This run uses the ASAP7 PDK with modified .lib files. The gates' delay, capacitance and power values were changed, so the results differ from those of the original ASAP7. The other PDK files (.lef, .gds, wire RC) are unchanged.

--- src/rtl/mod_dm_arbiter.sv ---
// mod_dm_arbiter: shares the single data memory between the pipeline MEM stage (m0) and the
// loader/debug port (m1). One access in flight: IDLE -> ACCESS -> DONE -> IDLE.
// Byte addresses and sizes become a word address, byte enables and lane-replicated store data.
// Loads are returned right-justified and extended. Misaligned or reserved-size requests are
// acknowledged with an error flag and never reach the memory.
// Optional feature macro: DM_ARB_FIXED_PRIO_EN (m0 always wins a tie; default is round-robin).
module mod_dm_arbiter #(
  parameter int unsigned ADDR_W = 32,
  parameter int unsigned DATA_W = 32
) (
  input  logic              clk,
  input  logic              reset,
  input  logic              m0_req,
  input  logic              m0_we,
  input  logic [ADDR_W-1:0] m0_addr,
  input  logic [DATA_W-1:0] m0_wdata,
  input  logic [1:0]        m0_size,
  input  logic              m0_sext,
  input  logic [31:0]       m0_pc,
  output logic              m0_ack,
  output logic [DATA_W-1:0] m0_rdata,
  output logic              m0_err,
  input  logic              m1_req,
  input  logic              m1_we,
  input  logic [ADDR_W-1:0] m1_addr,
  input  logic [DATA_W-1:0] m1_wdata,
  input  logic [1:0]        m1_size,
  input  logic              m1_sext,
  input  logic [31:0]       m1_pc,
  output logic              m1_ack,
  output logic [DATA_W-1:0] m1_rdata,
  output logic              m1_err,
  output logic [ADDR_W-1:0] dm_address,
  output logic [DATA_W-1:0] dm_data_in,
  output logic              dm_write,
  output logic [3:0]        BE,
  output logic [31:0]       pc_now,
  input  logic [DATA_W-1:0] dm_data_out
);

  typedef enum logic [1:0] {StIdle, StAccess, StDone} state_e;

  state_e state_q, state_d;
  logic   rr_last_q, rr_last_d;

  // Latched access (captured at grant)
  logic              grant_q;
  logic              we_q;
  logic [1:0]        addr_lo_q;
  logic [1:0]        size_q;
  logic              sext_q;
  logic              err_q;
  logic [DATA_W-1:0] rdata_q;
  logic [ADDR_W-1:0] dm_addr_q;
  logic [DATA_W-1:0] dm_din_q;
  logic [31:0]       pc_q;

  // Winner selection and its request fields
  logic              any_req;
  logic              pick;
  logic              sel_we;
  logic [ADDR_W-1:0] sel_addr;
  logic [DATA_W-1:0] sel_wdata;
  logic [1:0]        sel_size;
  logic              sel_sext;
  logic [31:0]       sel_pc;
  logic              sel_mis;
  logic [DATA_W-1:0] sel_rep;
  logic [DATA_W-1:0] shifted;
  logic [DATA_W-1:0] load_val;
  logic              grant_now;

  // Arbitration: pick the winner among current requests
  always_comb begin
    any_req = m0_req | m1_req;
`ifdef DM_ARB_FIXED_PRIO_EN
    pick = ~m0_req;
`else
    if (m0_req && m1_req) pick = ~rr_last_q;
    else                  pick = m1_req;
`endif
    sel_we    = pick ? m1_we    : m0_we;
    sel_addr  = pick ? m1_addr  : m0_addr;
    sel_wdata = pick ? m1_wdata : m0_wdata;
    sel_size  = pick ? m1_size  : m0_size;
    sel_sext  = pick ? m1_sext  : m0_sext;
    sel_pc    = pick ? m1_pc    : m0_pc;
    unique case (sel_size)
      2'b00:   sel_mis = 1'b0;
      2'b01:   sel_mis = sel_addr[0];
      2'b10:   sel_mis = |sel_addr[1:0];
      default: sel_mis = 1'b1;
    endcase
    // Store data replicated so every byte lane carries the right-justified operand
    unique case (sel_size)
      2'b00:   sel_rep = {4{sel_wdata[7:0]}};
      2'b01:   sel_rep = {2{sel_wdata[15:0]}};
      default: sel_rep = sel_wdata;
    endcase
    grant_now = (state_q == StIdle) && any_req;
  end

  // Next-state logic and round-robin pointer update
  always_comb begin
    state_d   = state_q;
    rr_last_d = rr_last_q;
    unique case (state_q)
      StIdle: begin
        if (any_req) begin
          rr_last_d = pick;
          state_d   = sel_mis ? StDone : StAccess;
        end
      end
      StAccess: state_d = StDone;
      StDone:   state_d = StIdle;
      default:  state_d = StIdle;
    endcase
  end

  // State and round-robin registers
  always_ff @(posedge clk or negedge reset) begin
    if (!reset) begin
      state_q   <= StIdle;
      rr_last_q <= 1'b1;
    end else begin
      state_q   <= state_d;
      rr_last_q <= rr_last_d;
    end
  end

  // Load alignment and extension from the memory word
  always_comb begin
    shifted = dm_data_out >> {addr_lo_q, 3'b000};
    unique case (size_q)
      2'b00:   load_val = {{24{sext_q & shifted[7]}}, shifted[7:0]};
      2'b01:   load_val = {{16{sext_q & shifted[15]}}, shifted[15:0]};
      default: load_val = shifted;
    endcase
  end

  // Access latch at grant; load result capture at the end of ACCESS
  always_ff @(posedge clk or negedge reset) begin
    if (!reset) begin
      grant_q   <= 1'b0;
      we_q      <= 1'b0;
      addr_lo_q <= 2'b00;
      size_q    <= 2'b00;
      sext_q    <= 1'b0;
      err_q     <= 1'b0;
      rdata_q   <= '0;
      dm_addr_q <= '0;
      dm_din_q  <= '0;
      pc_q      <= '0;
    end else if (grant_now) begin
      grant_q   <= pick;
      we_q      <= sel_we;
      addr_lo_q <= sel_addr[1:0];
      size_q    <= sel_size;
      sext_q    <= sel_sext;
      err_q     <= sel_mis;
      rdata_q   <= '0;
      // Memory-facing fields only move for accesses that will actually be issued
      if (!sel_mis) begin
        dm_addr_q <= {sel_addr[ADDR_W-1:2], 2'b00};
        dm_din_q  <= sel_rep;
        pc_q      <= sel_pc;
      end
    end else if (state_q == StAccess) begin
      rdata_q <= we_q ? '0 : load_val;
    end
  end

  // Memory strobes and requester responses
  always_comb begin
    dm_address = dm_addr_q;
    dm_data_in = dm_din_q;
    pc_now     = pc_q;
    dm_write   = (state_q == StAccess) && we_q;
    BE         = 4'b0000;
    if (state_q == StAccess) begin
      unique case (size_q)
        2'b00:   BE = 4'b0001 << addr_lo_q;
        2'b01:   BE = addr_lo_q[1] ? 4'b1100 : 4'b0011;
        default: BE = 4'b1111;
      endcase
    end
    m0_ack   = (state_q == StDone) && !grant_q;
    m1_ack   = (state_q == StDone) && grant_q;
    m0_err   = m0_ack && err_q;
    m1_err   = m1_ack && err_q;
    m0_rdata = m0_ack ? rdata_q : '0;
    m1_rdata = m1_ack ? rdata_q : '0;
  end

endmodule
--- config.mk ---
export PLATFORM = asap7
export DESIGN_NAME = mod_dm_arbiter
export DESIGN_NICKNAME = d
export VERILOG_FILES = /design/src/rtl/mod_dm_arbiter.sv
export SDC_FILE = /design/constraint.sdc
export NUM_CORES = 1
export LEC_CHECK = 0
export ABC_AREA = 1
export BC_NLDM_LIB_FILES = /design/modified/asap7sc7p5t_AO_RVT_FF_nldm_211120.lib /design/modified/asap7sc7p5t_INVBUF_RVT_FF_nldm_220122.lib /design/modified/asap7sc7p5t_OA_RVT_FF_nldm_211120.lib /design/modified/asap7sc7p5t_SIMPLE_RVT_FF_nldm_211120.lib /design/modified/asap7sc7p5t_SEQ_RVT_FF_nldm_220123.lib
export BUFFER_PORTS_ARGS = -buffer_cell BUFx2_ASAP7_75t_R
export CORE_MARGIN = 2
export CORE_UTILIZATION = 30
export CORNER = BC
export DETAILED_ROUTE_END_ITERATION = 6
export HOLD_SLACK_MARGIN = 6.0
export PLACE_DENSITY = 0.57
export SYNTH_ARGS = -nofsm -noshare
export SYNTH_HDL_FRONTEND = slang
export SYNTH_SLANG_ARGS = --single-unit
export TNS_END_PERCENT = 1
--- constraint.sdc ---
# times in ps, capacitances in fF
create_clock -name clk -period 405 [get_ports clk]
set_input_delay 81 -clock clk [delete_from_list [all_inputs] [get_ports clk]]
set_output_delay 81 -clock clk [all_outputs]
set_load 0.5 [all_outputs]
--- asap7_excerpts/config.mk ---
# Some lines of asap7/config.mk
# The design's config.mk overrides what is set with ?=.
export DONT_USE_CELLS          = *x1p*_ASAP7* *xp*_ASAP7*
export DONT_USE_CELLS          += SDF* ICG*
export MIN_ROUTING_LAYER       ?= M2
export MIN_CLK_ROUTING_LAYER   ?= M4
export MAX_ROUTING_LAYER       ?= M7
--- asap7_excerpts/tech.lef ---
# Some lines of asap7/lef/asap7_tech_1x_201209.lef
LAYER M1
  TYPE ROUTING ;
  DIRECTION VERTICAL ;
  PITCH 0.036 ;
  WIDTH 0.018 ;
END M1
LAYER M2
  TYPE ROUTING ;
  DIRECTION HORIZONTAL ;
  WIDTH 0.018 ;
  PITCH 0.045 0.036 ;
END M2
LAYER M3
  TYPE ROUTING ;
  DIRECTION VERTICAL ;
  PITCH 0.036 ;
  WIDTH 0.018 ;
END M3
LAYER M4
  TYPE ROUTING ;
  DIRECTION HORIZONTAL ;
  PITCH 0.048 ;
  WIDTH 0.024 ;
END M4
LAYER M5
  TYPE ROUTING ;
  DIRECTION VERTICAL ;
  PITCH 0.048 ;
  WIDTH 0.024 ;
END M5
LAYER M6
  TYPE ROUTING ;
  DIRECTION HORIZONTAL ;
  PITCH 0.064 ;
  WIDTH 0.032 ;
END M6
LAYER M7
  TYPE ROUTING ;
  DIRECTION VERTICAL ;
  PITCH 0.064 ;
  WIDTH 0.032 ;
  TYPE ROUTING ;
  DIRECTION VERTICAL ;
END M7
# Some lines of asap7/lef/asap7sc7p5t_28_R_1x_220121a.lef
SITE asap7sc7p5t
  CLASS CORE ;
  SIZE 0.054 BY 0.270 ;
END asap7sc7p5t
--- asap7_excerpts/setRC.tcl ---
# Some lines of asap7/setRC.tcl
# kohm/um and fF/um, for estimates until the routed wires are extracted.
set_layer_rc -layer M2 -resistance 4.62311E-02 -capacitance 1.84542E-01
set_layer_rc -layer M3 -resistance 3.63251E-02 -capacitance 1.53955E-01
set_layer_rc -layer M4 -resistance 2.03083E-02 -capacitance 1.89434E-01
set_layer_rc -layer M5 -resistance 1.93005E-02 -capacitance 1.71593E-01
set_layer_rc -layer M6 -resistance 1.18619E-02 -capacitance 1.76146E-01
set_layer_rc -layer M7 -resistance 1.25311E-02 -capacitance 1.47030E-01
set_wire_rc -signal -resistance 3.23151E-02 -capacitance 1.73323E-01
set_wire_rc -clock -resistance 5.13971E-02 -capacitance 1.44549E-01
--- asap7_excerpts/modified/cells.lib ---
/* Modified .lib (not the original ASAP7 values) */
/* An excerpt, not the whole library; the values are the modified ones that the flow read. Cells:
   for some kinds of gate, the type with the most instances after synthesis of run 1. It also covers
   part of the worst setup path after layout of run 1. Some of that path's arcs have their delay
   table, with only the index points near the path's slews and loads. Further tables are examples,
   with their first few index points only. All files have the units and conditions of the first.
   Other cells, attributes and tables are omitted. */
/* /design/modified/asap7sc7p5t_AO_RVT_FF_nldm_211120.lib (modified) */
library (asap7sc7p5t_AO_RVT_FF_nldm_211120) {
  delay_model : table_lookup;
  capacitive_load_unit (1,ff);
  leakage_power_unit : "1pW";
  time_unit : "1ps";
  voltage_unit : "1V";
  nom_voltage : 0.77;
  lu_table_template (delay_template_7x7_x1) {
    variable_1 : input_net_transition;
    variable_2 : total_output_net_capacitance;
  }
  cell (AO21x1_ASAP7_75t_R) {
    area : 0.08748;
    leakage_power () {
      value : 104.159;
    }
    pin (Y) {
      direction : output;
      function : "(A1 * A2) + (B)";
      timing () {
        related_pin : "A1";
        timing_sense : positive_unate;
        timing_type : combinational;
        cell_rise (delay_template_7x7_x1) {
          index_1 ("5, 10, 20");
          index_2 ("0.72, 1.44");
          values ( \
            "13.2899, 15.7416", \
            "14.2362, 16.6919", \
            "15.803, 18.3036" \
          );
        }
      }
    }
    pin (A1) {
      direction : input;
      capacitance : 0.638608;
    }
    pin (A2) {
      direction : input;
      capacitance : 0.653198;
    }
    pin (B) {
      direction : input;
      capacitance : 0.653497;
    }
  }
}
/* /design/modified/asap7sc7p5t_INVBUF_RVT_FF_nldm_220122.lib (modified) */
library (asap7sc7p5t_INVBUF_RVT_FF_nldm_211120) {
  lu_table_template (delay_template_7x7_x1) {
    variable_1 : input_net_transition;
    variable_2 : total_output_net_capacitance;
  }
  cell (BUFx2_ASAP7_75t_R) {
    area : 0.0729;
    leakage_power () {
      value : 65.2339;
    }
    pin (Y) {
      direction : output;
      function : "A";
      timing () {
        related_pin : "A";
        timing_sense : positive_unate;
        timing_type : combinational;
        cell_rise (delay_template_7x7_x1) {
          index_1 ("5, 10, 20");
          index_2 ("1.44, 2.88, 5.76");
          values ( \
            "14.2446, 16.8118, 21.3641", \
            "15.9563, 18.5169, 23.0719", \
            "18.9895, 21.5342, 26.0777" \
          );
        }
      }
    }
    pin (A) {
      direction : input;
      capacitance : 0.796318;
    }
  }
  cell (INVx1_ASAP7_75t_R) {
    area : 0.04374;
    leakage_power () {
      value : 22.179;
    }
    pin (Y) {
      direction : output;
      function : "!A";
      timing () {
        related_pin : "A";
        timing_sense : negative_unate;
        timing_type : combinational;
        cell_rise (delay_template_7x7_x1) {
          index_1 ("20, 40");
          index_2 ("2.88, 5.76");
          values ( \
            "11.252, 16.5745", \
            "15.0085, 21.426" \
          );
        }
      }
    }
    pin (A) {
      direction : input;
      capacitance : 0.676879;
    }
  }
}
/* /design/modified/asap7sc7p5t_OA_RVT_FF_nldm_211120.lib (modified) */
library (asap7sc7p5t_OA_RVT_FF_nldm_211120) {
  lu_table_template (delay_template_7x7_x1) {
    variable_1 : input_net_transition;
    variable_2 : total_output_net_capacitance;
  }
  cell (OAI21x1_ASAP7_75t_R) {
    area : 0.11664;
    leakage_power () {
      value : 76.0069;
    }
    pin (Y) {
      direction : output;
      function : "(!A1 * !A2) + (!B)";
      timing () {
        related_pin : "A1";
        timing_sense : negative_unate;
        timing_type : combinational;
        cell_rise (delay_template_7x7_x1) {
          index_1 ("5, 10, 20");
          index_2 ("0.72, 1.44");
          values ( \
            "6.86169, 8.58604", \
            "8.21657, 9.91386", \
            "10.4777, 12.5771" \
          );
        }
      }
    }
    pin (A1) {
      direction : input;
      capacitance : 1.62337;
    }
    pin (A2) {
      direction : input;
      capacitance : 1.41339;
    }
    pin (B) {
      direction : input;
      capacitance : 1.80635;
    }
  }
}
/* /design/modified/asap7sc7p5t_SIMPLE_RVT_FF_nldm_211120.lib (modified) */
library (asap7sc7p5t_SIMPLE_RVT_FF_nldm_250407) {
  lu_table_template (delay_template_7x7) {
    variable_1 : input_net_transition;
    variable_2 : total_output_net_capacitance;
  }
  power_lut_template (power_template_7x7) {
    variable_1 : input_transition_time;
    variable_2 : total_output_net_capacitance;
  }
  cell (AND2x2_ASAP7_75t_R) {
    area : 0.08748;
    cell_leakage_power : 123.376;
    leakage_power () {
      value : 123.376;
    }
    pin (Y) {
      direction : output;
      function : "(A * B)";
      timing () {
        related_pin : "A";
        timing_sense : positive_unate;
        timing_type : combinational;
        cell_rise (delay_template_7x7) {
          index_1 ("160, 320");
          index_2 ("1.44, 2.88, 5.76");
          values ( \
            "22.8441, 25.2228, 29.0921", \
            "25.7416, 28.4369, 32.6271" \
          );
        }
      }
      internal_power () {
        related_pin : "B";
        rise_power (power_template_7x7) {
          index_1 ("5, 10, 20");
          index_2 ("1.44, 2.88, 5.76");
          values ( \
            "0.542826, 0.560953, 0.5784", \
            "0.534617, 0.550462, 0.569675", \
            "0.524288, 0.534088, 0.554668" \
          );
        }
      }
    }
    pin (A) {
      direction : input;
      capacitance : 0.757806;
    }
    pin (B) {
      direction : input;
      capacitance : 0.773195;
    }
  }
  cell (AND3x1_ASAP7_75t_R) {
    area : 0.08748;
    pin (Y) {
      direction : output;
      function : "(A * B * C)";
      timing () {
        related_pin : "A";
        timing_sense : positive_unate;
        timing_type : combinational;
        cell_rise (delay_template_7x7) {
          index_1 ("5, 10, 20");
          index_2 ("23.04, 46.08");
          values ( \
            "64.299, 114.931", \
            "65.3759, 116.01", \
            "67.5331, 118.185" \
          );
        }
      }
    }
    pin (A) {
      direction : input;
      capacitance : 0.875451;
    }
    pin (B) {
      direction : input;
      capacitance : 0.820679;
    }
    pin (C) {
      direction : input;
      capacitance : 0.864859;
    }
  }
  cell (NAND2x1_ASAP7_75t_R) {
    area : 0.08748;
    cell_leakage_power : 76.6739;
    leakage_power () {
      value : 76.6739;
    }
    pin (Y) {
      direction : output;
      function : "(!A) + (!B)";
      timing () {
        related_pin : "A";
        timing_sense : negative_unate;
        timing_type : combinational;
        cell_rise (delay_template_7x7) {
          index_1 ("5, 10, 20");
          index_2 ("0.72, 1.44");
          values ( \
            "7.13454, 8.97662", \
            "8.64246, 10.4955", \
            "11.3108, 13.5156" \
          );
        }
      }
      internal_power () {
        related_pin : "B";
        rise_power (power_template_7x7) {
          index_1 ("5, 10");
          index_2 ("0.72, 1.44");
          values ( \
            "0.248632, 0.271836", \
            "0.226767, 0.246899" \
          );
        }
      }
    }
    pin (A) {
      direction : input;
      capacitance : 1.08977;
    }
    pin (B) {
      direction : input;
      capacitance : 1.09136;
    }
  }
  cell (NOR2x1_ASAP7_75t_R) {
    area : 0.08748;
    cell_leakage_power : 36.6983;
    leakage_power () {
      value : 36.6983;
    }
    pin (Y) {
      direction : output;
      function : "(!A * !B)";
      timing () {
        related_pin : "A";
        timing_sense : negative_unate;
        timing_type : combinational;
        cell_rise (delay_template_7x7) {
          index_1 ("5, 10");
          index_2 ("0.72, 1.44");
          values ( \
            "6.24663, 7.9858", \
            "7.36866, 9.16334" \
          );
        }
      }
    }
    pin (A) {
      direction : input;
      capacitance : 1.04586;
    }
    pin (B) {
      direction : input;
      capacitance : 1.06002;
    }
  }
  cell (TIEHIx1_ASAP7_75t_R) {
    area : 0.04374;
    cell_leakage_power : 0.778361;
    leakage_power () {
      value : 0.778361;
    }
    pin (H) {
      direction : output;
      function : "1";
    }
  }
}
/* /design/modified/asap7sc7p5t_SEQ_RVT_FF_nldm_220123.lib (modified) */
library (asap7sc7p5t_SEQ_RVT_FF_nldm_220123) {
  lu_table_template (delay_template_7x7) {
    variable_1 : input_net_transition;
    variable_2 : total_output_net_capacitance;
  }
  power_lut_template (passive_power_template_7x1) {
    variable_1 : input_transition_time;
  }
  cell (DFFASRHQNx1_ASAP7_75t_R) {
    area : 0.37908;
    leakage_power () {
      value : 217.365;
    }
    pin (QN) {
      direction : output;
      function : "IQN";
      timing () {
        related_pin : "CLK";
        timing_sense : non_unate;
        timing_type : rising_edge;
        cell_fall (delay_template_7x7) {
          index_1 ("10, 20");
          index_2 ("2.88, 5.76, 11.52");
          values ( \
            "41.5333, 49.8154, 63.1757", \
            "43.9452, 52.2278, 65.5858" \
          );
        }
      }
    }
    pin (CLK) {
      direction : input;
      capacitance : 0.558499;
      internal_power () {
        when : "(!D * !RESETN * !SETN * !QN)";
        rise_power (passive_power_template_7x1) {
          index_1 ("5, 10");
          values ( \
            "0.28767, 0.283508" \
          );
        }
      }
    }
    pin (D) {
      direction : input;
      capacitance : 0.692006;
    }
    pin (RESETN) {
      direction : input;
      capacitance : 0.891229;
    }
    pin (SETN) {
      direction : input;
      capacitance : 1.29255;
    }
    ff (IQN,IQNN) {
      clear : "!SETN";
      clocked_on : "CLK";
      next_state : "!D";
      preset : "!RESETN";
    }
  }
}
(results with the modified .lib)
## Use of the excerpt's cells after synthesis of run 1

Cells by type:

| cell type | count | total area (um2) |
|---|---|---|
| NAND2x1 | 288 | 25.194 |
| INVx1 | 176 | 7.698 |
| AND2x2 | 164 | 14.347 |
| DFFASRHQNx1 | 137 | 51.934 |
| AO21x1 | 97 | 8.486 |
| BUFx2 | 64 | 4.666 |
| OAI21x1 | 57 | 6.648 |
| NOR2x1 | 53 | 4.636 |
| AND3x1 | 14 | 1.225 |
| TIEHIx1 | 1 | 0.044 |
| other types (16) | 201 | 28.839 |
| total | 1,252 | 153.717 |

## Worst setup path after layout of run 1, arc by arc

Extracted parasitics: loads include the wires, and delays are computed at the effective capacitance, not at the whole load.

| start of the path | value |
|---|---|
| path type | flip-flop to output port |
| clock arrival at the launching flip-flop | 75.7 ps |

Arcs:

| cell type | pins | edges | input wire delay (ps) | slew at the input (ps) | fanout | load (fF) | arc delay (ps) |
|---|---|---|---|---|---|---|---|
| DFFASRHQNx1 | CLK->QN | rise->fall | 0.0 | 12.0 | 3 | 5.23 | 48.4 |
| INVx1 | A->Y | fall->rise | 0.3 | 34.6 | 3 | 2.95 | 14.0 |
| AND3x1 | A->Y | rise->rise | 0.2 | 18.1 | 34 | 31.96 | 75.4 |
| AND2x2 | A->Y | rise->rise | 18.9 | 186.2 | 1 | 0.87 | 22.3 |
| BUFx2 | A->Y | rise->rise | 0.1 | 8.5 | 1 | 0.97 | 14.6 |

| at the end point | value |
|---|---|
| arrival time | 270.0 ps |
| data required time | 324.0 ps |
| path slack | 54.0 ps |

(results with the modified .lib)
==> run metrics, run 1 <==
Tot Pwr 3.07 mW; crit path max fanout 34; RSZ-0062 raised after global routing no; Fmax 2850 MHz; synthesized instance count 1252; cts hold-fix bufs 0; final hold vios 0; relative slew slack 19.0%; # DRC 0; worst stage delay on the critical path 75 ps; Worst-path clk slew 14 ps; crit path kind reg2out; clk root buf BUFx8; cell taking the most area after synthesis DFFASRHQNx1; Synth area leaders DFFASRHQNx1 (34%), NAND2x1 (16%), NAND3x1 (11%); M4 WL post-DR 599 um; DR WL M3 1960 um; register area share after synthesis 33.8%; post-DP HPWL 3790 um; Clk Latency, worst-skew pair 79 ps; Post-DRT Antenna Nets 0; CP startpoint kind register; post-layout util 38.9%; Tcrit/Tclk final 86.7%; vias 12100; DR vias/cell 6.28; placed insts 1901; Fill cells 2572; Distinct cells, synth 26; Resized cells post-CTS 0; Peak VDD IR 0.00660 V; chip width 26.6 um; post-synthesis simple-gate area fraction 41.3%; Setup Buffers After CTS 0; I/O Pins 405; first-pass GRT wire length 6890 um; ant diodes 0; port bufs 402; drt first-iter violations 174; Synth top area share 33.8%; adder and majority cell fraction of the synthesized area 0%; largest net degree at the start of global routing 76; nets 1990; Power Density 15600 nW/um2; CP arrival 270 ps; worst slew pin tran 259 ps; Ys Warns 1; wire length on M2 1760 um; All-Layer GR Usage 7.96%; area delta synth->final 28.0%; First-pass DRT Iterations 4; final count of negative-setup-slack endpoints 0; H-Tree Depth 4; Final Non-Filler Cells 1933; Final Critical Period 351 ps; #FFs+latches synth 137; required time of the critical path 324 ps; Fin Setup TNS 0 ps; status completed; Max stage delay cell, worst path AND3x1; total wire length 4690 um; xor and xnor area share after synthesis 0%; CP Capture Type output port; largest family of logic cells by synthesized area simple AND/OR/NAND/NOR gates; share of cells above drive strength 1 37.7%; initial core utilization 30.4%; Lkg Pwr 109 nW; die area 709 um2; Placer Congestion 0.573; Layout Skew 9.84 ps; Hold WC Path Type in2reg; Die Y 26.6 um; global route overflow 0; TritonCTS clock tree done; WL per Instance 2.42 um; Rows 83; Mapped Area 154 um2; Maximum Capacitance Violations 0; CTS Buf Count 17; post-synthesis compound-gate area fraction 14.8%; Final Slew Violations 0; max layer used M5; Syn Area/Cell 0.123 um2; vias in the first global route 11400; CTS sink count 137; worst-path cell chain INVx1 > AND3x1 > AND2x2 > BUFx2; core area 506 um2; CTS Buffer Depth 2; post-placement cell area 189 um2; final instance area 197 um2
==> path summary, 6_finish.rpt <==
| path | to | slack (ps) | start | cells after the start |
|---|---|---|---|---|
| worst max-delay path | m0_rdata[24] | 54 | state_q[1] | 4 |
| worst min-delay path | we_q | 16 | m0_we | 3 |
| worst max register to register | dm_data_in[29] | 87 | rr_last_q | 9 |
| worst min register to register | rdata_q[13] | 34 | rdata_q[13] | 1 |
| max in group asynchronous | rr_last_q | 263 | reset | 1 |
| min in group asynchronous | dm_data_in[4] | 37 | reset | 1 |
==> state kept, by name, summed over array words and instances (netlist names) <==
name and flops:
pc_now 32, grant_q 1, rdata_q 32, state_q 2, dm_address 30, dm_data_in 32, size_q 2, addr_lo_q 2
rr_last_q 1, sext_q 1, err_q 1, we_q 1
==> layout by cell type, fill, tap and decap left out, types with 2 or more instances in the layout <==
master / netlist / routed
AND2x2: 164 / 164
AND3x1: 14 / 14
AO21x1: 97 / 97
AO22x1: 7 / 7
AOI21x1: 26 / 26
BUFx16f: 0 / 16
BUFx2: 64 / 401
BUFx3: 8 / 17
BUFx6f: 5 / 12
CKINVDCx6p67: 0 / 2
DFFASRHQNx1: 137 / 137
INVx1: 176 / 175
INVx3: 0 / 2
INVx4: 0 / 4
INVx6: 0 / 5
NAND2x1: 288 / 288
NAND2x2: 2 / 2
NAND3x1: 108 / 108
NOR2x1: 53 / 52
NOR2x2: 1 / 2
OA211x2: 4 / 4
OA21x2: 26 / 26
OA22x2: 3 / 3
OAI21x1: 57 / 57
TIEHIx1: 1 / 137
TIELOx1: 1 / 2
==> report_power, final <==
part | switching (mW) | total, mW | internal (mW) | leakage, nW
Combinational | 1.19 | 1.74 | 0.552 | 86.9
Clock | 0.317 | 0.573 | 0.255 | 4.89
Sequential | 0.0928 | 0.762 | 0.669 | 17.1
Total | 1.60 | 3.07 | 1.48 | 109
==> worst max-delay path: cells and delay by family, from the launching register on <==
kind                   cells  cell delay [ps]
DFF                        1               48
and+or+nand+nor            2               98
buffers and inverters      2               29
==> routing by layer <==
layer / global-route usage [%] / vias up
M1: - / 4727
M3: 14.0 / 722
M4: 5.10 / 247
M2: 16.6 / 6436
M7: 0 / -
M5: 3.94 / 0
M6: 0 / 0
==> cells by family after synthesis <==
kind of cell | count (synthesis)
and+or+nand+nor | 631
buffers and inverters | 261
AOI/OAI and AO/OA | 221
DFF | 137
other | 2
==> cell type report <==
| class | count | area, um2 | area share (%) |
|---|---|---|---|
| clock buffer | 18 | 5.42 | 2.76 |
| clock inverter | 14 | 1.88 | 0.956 |
| inverter | 176 | 7.71 | 3.92 |
| multi-input combinational | 852 | 86.3 | 43.9 |
| sequential | 137 | 51.9 | 26.4 |
| tap | 166 | 4.84 | 2.46 |
| tie | 139 | 6.08 | 3.09 |
| timing repair buffer | 431 | 32.6 | 16.6 |
==> synth_stat cells <==
library cell / n
NOR2x2: 1
NAND2x2: 2
NAND3x2: 1
OA21x2: 26
AND3x1: 14
AO22x1: 7
BUFx12f: 5
DFFASRHQNx1: 137
NAND2x1: 288
NOR2x1: 53
NAND3x1: 108
OA211x2: 4
AOI21x1: 26
BUFx4f: 2
TIEHIx1: 1
OAI22x1: 1
AO21x1: 97
TIELOx1: 1
OAI21x1: 57
INVx1: 176
AND2x2: 164
BUFx5: 1
BUFx2: 64
OA22x2: 3
BUFx3: 8
BUFx6f: 5
==> through the flow <==
step / worst slack [ps] / hold slack, ps
final: 54.0 / 16.4
after global placement: 50.2 / 34.7
after CTS: 45.4 / 13.6
after floorplan: 132 / 33.1
after global routing: 38.9 / 14.0
after detailed placement: 48.5 / 34.7
Note: power is estimated with default switching activity, not from simulation.
==> inputs of run 2 (changes only) <==
--- a/config.mk
+++ b/config.mk
@@ -13,7 +13,7 @@
 export CORNER = BC
 export DETAILED_ROUTE_END_ITERATION = 6
 export HOLD_SLACK_MARGIN = 6.0
-export PLACE_DENSITY = 0.57
+export PLACE_DENSITY = 0.52
 export SYNTH_ARGS = -nofsm -noshare
 export SYNTH_HDL_FRONTEND = slang
 export SYNTH_SLANG_ARGS = --single-unit
(results with the modified .lib)
==> run 2 against run 1 <==
  * Register-to-register slack better by 25 ps
  * Sequential cell count is the same
  * First-iteration DRC count shrank 4.0%
  * Critical endpoint is now m0_rdata[0]
  * Largest cell class unchanged
  * Highest routed layer unchanged
==> run metrics, run 2 (synthesis gave the netlist of run 1 again) <==
status completed; worst slack at placement 55.6 ps; Placer Congestion 0.569; All-Layer GR Usage 8.02%; final hold vios 0; Die Y 26.6 um; vias in the first global route 11200; worst-path cell chain INVx1 > AND3x1 > AND2x2 > BUFx2; Rows 83; port bufs 402; Power Density 15700 nW/um2; largest net degree at the start of global routing 100; final count of negative-setup-slack endpoints 0; grt M4 use 5.73%; initial core utilization 30.4%; H-Tree Depth 4; required time of the critical path 324 ps; M2 Track Usage GR 16.6%; Peak VDD IR 0.00674 V; CP arrival 269 ps; clk root buf BUFx8; vias 12000; grt peak-use layer M2; combinational fraction of design power 57.0%; leading cell type in the layout, fill and taps excluded BUFx2; M4 WL post-DR 638 um; first-pass GRT wire length 6900 um; total wire length 4740 um; Tcrit/Tclk final 86.4%; I/O Pins 405; Layout Skew 6.47 ps; Maximum Capacitance Violations 0; Hold WC Path Type in2async; CP startpoint kind register; Max stage delay cell, worst path AND3x1; Post-DRT Antenna Nets 0; First-pass DRT Iterations 4; area delta synth->final 28.0%; internal power 1.48 mW; Resized cells post-CTS 0; crit path max fanout 34; WL per Instance 2.46 um; worst stage delay on the critical path 75 ps; DR vias/cell 6.23; DR WL M3 2000 um; chip width 26.6 um; share of cells above drive strength 1 37.5%; Reg2Reg Depth 8; Final Critical Period 350 ps; Final Non-Filler Cells 1928; Clk Latency, worst-skew pair 76 ps; CTS Buf Count 17; final worst-path setup slack 55.0 ps; part of the power in registers 24.4%; Clk pwr share 18.6%; RSZ-0062 raised after global routing no; placed insts 1896; CTS sink count 137; Sw Ratio 51.8%; worst slew pin tran 279 ps; drt first-iter violations 167; cts hold-fix bufs 0; Net Switching 1.60 mW; Setup Buffers After CTS 0; CTS Buffer Depth 2; post-DP HPWL 3790 um; Worst-path clk slew 13 ps; TritonCTS clock tree done; nets 1985; relative slew slack 12.7%; ant diodes 0; M3 usage 14.2%; crit path kind reg2out; # DRC 0; wire length on M2 1760 um; core area 506 um2; Final Slew Violations 0; commonest non-fill, non-tap cells in the layout BUFx2 (401), NAND2x1 (288), INVx1 (175); global route overflow 0; Fin Setup TNS 0 ps; Fill cells 2622; CP Capture Type output port; Fmax 2860 MHz; Lkg Pwr 109 nW; die area 709 um2
[run 2: metrics by stage]
stage	utilization, %	area, um2	hold slack, ps	power [mW]
3_5_place_dp	37.4	189	34.4	2.53
2_1_floorplan	-	160	33.1	2.14
3_3_place_gp	37.4	189	34.6	2.53
5_1_grt	38.9	197	18.1	3.23
6_report	38.9	197	23.7	3.08
4_1_cts	38.9	197	19.9	3.11
[run 2: worst max-delay path, delay by kind of cell, from the launching register on]
| family | cells | cell delay (ps) |
|---|---|---|
| simple gates | 2 | 98 |
| flops | 1 | 47 |
| buf+inv | 2 | 28 |
[run 2: routing by layer]
metal	vias to the layer above	share of wire (%)
M1	4717	-
M2	6336	37
M3	728	42
M4	231	13
M5	0	7.2
M6	0	0
M7	-	0
[run 2: final cells by class]
cell class / count / area [um2] / share of cell area (%)
Inverter: 176 / 7.71 / 3.92
Multi-Input combinational cell: 852 / 86.3 / 43.9
Timing Repair Buffer: 426 / 32.3 / 16.4
Tie cell: 139 / 6.08 / 3.09
Clock buffer: 18 / 5.42 / 2.76
Sequential cell: 137 / 51.9 / 26.4
Tap cell: 166 / 4.84 / 2.46
Clock inverter: 14 / 2.10 / 1.07
[run 2: final timing paths]
path                              from              to  slack, ps
setup reg to reg             rr_last_q  dm_data_in[25]        112
hold / removal                   reset      pc_now[28]         24
max in group asynchronous        reset     rdata_q[18]        258
min in group clk                 m0_we            we_q         24
hold reg to reg            rdata_q[10]     rdata_q[10]         34
setup / recovery            state_q[1]     m0_rdata[0]         55
[run 2: power groups by stage]
stage | Clock [mW] | Sequential [mW] | Combinational [mW]
2_1_floorplan | 0 | 0.751 | 1.39
3_3_place_gp | 0 | 0.762 | 1.77
3_5_place_dp | 0 | 0.763 | 1.77
4_1_cts | 0.585 | 0.754 | 1.78
5_1_grt | 0.604 | 0.763 | 1.87
6_report | 0.573 | 0.752 | 1.75
==> inputs of run 3 (changes only) <==
==> constraint.sdc (replaced) <==
# times in ps, capacitances in fF
create_clock -name clk -period 405 [get_ports clk]
set_input_delay 40.5 -clock clk [delete_from_list [all_inputs] [get_ports clk]]
set_output_delay 40.5 -clock clk [all_outputs]
set_load 0.5 [all_outputs]
(results with the modified .lib)
==> run 3 against run 2 <==
  * Die area unchanged
  * Largest power group unchanged
  * Cell area up 7.3%
  * Setup slack better by 27 ps
  * Critical path depth up 4
  * Register-to-register slack worse by 30 ps
  * Sequential power up 0.9%
  * Critical endpoint is now dm_data_in[13]
  * Global-route usage up 0.16 points
==> run metrics, run 3 (synthesis gave the netlist of run 1 again) <==
internal power 1.51 mW; I/O Pins 405; worst-path cell chain OAI21x1 > NAND2x1 > NAND2x1 > NOR2x1 > NAND2x1 > OAI21x1 > NOR2x1 > NOR2x1; Net Switching 1.61 mW; area delta synth->final 37.3%; clk root buf BUFx8; Sw Ratio 51.7%; grt M4 use 4.70%; Clk pwr share 17.8%; CP Capture Type register; Placer Congestion 0.566; final instance area 211 um2; CP Depth 8; Min Hold Slack 9.18 ps; CP arrival 390 ps; Final Critical Period 323 ps; grt peak-use layer M2; # DRC 0; critical path buffer and inverter count 0; vias 12900; Rows 83; Crit Reg-Reg Startpoint rr_last_q; Worst-path clk slew 12 ps; global route overflow 0; Final Slew Violations 0; TritonCTS clock tree done; total wire length 4850 um; worst slew pin tran 239 ps; leading cell type in the layout, fill and taps excluded BUFx2; Worst setup startpoint rr_last_q; M3 usage 14.8%; nets 2199; WL per Instance 2.26 um; First-pass DRT Iterations 4; commonest non-fill, non-tap cells in the layout BUFx2 (619), NAND2x1 (288), INVx1 (176); worst stage delay on the critical path 84 ps; largest net degree at the start of global routing 71; CP startpoint kind register; required time of the critical path 472 ps; port bufs 402; DR vias/cell 6.03; core area 506 um2; Tot Pwr 3.12 mW; DR WL M3 2110 um; Fin Setup TNS 0 ps; Hold WC Path Type in2async; CTS Buf Count 17; CP delay by family, top simple AND/OR/NAND/NOR gates; CTS Buffer Depth 2; Tcrit/Tclk final 79.8%; ant diodes 0; status completed; drt first-iter violations 185; Clk Latency, worst-skew pair 74 ps; post-DP HPWL 3760 um; M4 WL post-DR 567 um; All-Layer GR Usage 8.18%; final count of negative-setup-slack endpoints 0; crit path max fanout 16; die area 709 um2; share of cells above drive strength 1 44.2%; Resized cells post-CTS 0; Reg2Reg Depth 8; initial core utilization 30.4%; relative slew slack 25.2%; Fmax 3100 MHz; Die Y 26.6 um; Layout Skew 4.16 ps; part of the power in registers 24.3%; vias in the first global route 12200; CTS sink count 137; H-Tree Depth 4; chip width 26.6 um; Fill cells 2663; combinational fraction of design power 57.9%; first-pass GRT wire length 7140 um; Post-DRT Antenna Nets 0; Setup Buffers After CTS 0; final hold vios 0; Peak VDD IR 0.00552 V; crit path kind reg2reg; Power Density 14800 nW/um2; Lkg Pwr 115 nW; Max stage delay cell, worst path NOR2x1; post-placement cell area 189 um2; RSZ-0062 raised after global routing no; M2 Track Usage GR 17.2%; Maximum Capacitance Violations 0; wire length on M2 1830 um
run 3: metrics by stage:
| stage | util (%) | setup WS, ps | std cells |
|---|---|---|---|
| after CTS | 41.6 | 85.8 | 2136 |
| after global routing | 41.7 | 70.7 | 2142 |
| final | 41.7 | 82.0 | 2142 |
| after global placement | 37.3 | 69.7 | 1892 |
| after floorplan | - | 173 | 1389 |
| after detailed placement | 37.3 | 67.0 | 1892 |
run 3: metal layers:
| metal | up-vias | part of all wire (%) |
|---|---|---|
| M1 | 5145 | - |
| M2 | 6827 | 38 |
| M3 | 699 | 43 |
| M4 | 240 | 12 |
| M5 | 2 | 7.0 |
| M6 | 0 | 0 |
| M7 | - | 0 |
run 3: layout make-up:
cell class,instances,area (um2),share of cell area (%)
multi-input combinational,852,86.3,40.9
tie,139,6.08,2.88
inverter,176,7.71,3.65
clock inverter,14,1.22,0.580
timing repair buffer,640,47.6,22.5
tap,166,4.84,2.29
clock buffer,18,5.42,2.57
sequential,137,51.9,24.6
run 3: power by group through the flow:
stage	clock, mW	sequential, mW	combinational, mW
after global routing	0.586	0.771	1.92
after CTS	0.567	0.761	1.83
after global placement	0	0.769	1.75
after floorplan	0	0.751	1.39
final	0.556	0.759	1.81
after detailed placement	0	0.770	1.75
run 3: worst paths after layout:
kind	end	slack, ps
max	dm_data_in[13]	82
min	dm_data_in[1]	9
max reg2reg	dm_data_in[13]	82
min reg2reg	rdata_q[10]	35
max in group asynchronous	dm_data_in[16]	271
min in group clk	rdata_q[12]	10
run 3: timing repair:
item	4_1_cts	5_1_grt
endpoints found under the hold margin	120	6
endpoints found under the setup margin	0	0
hold buffers	212	6
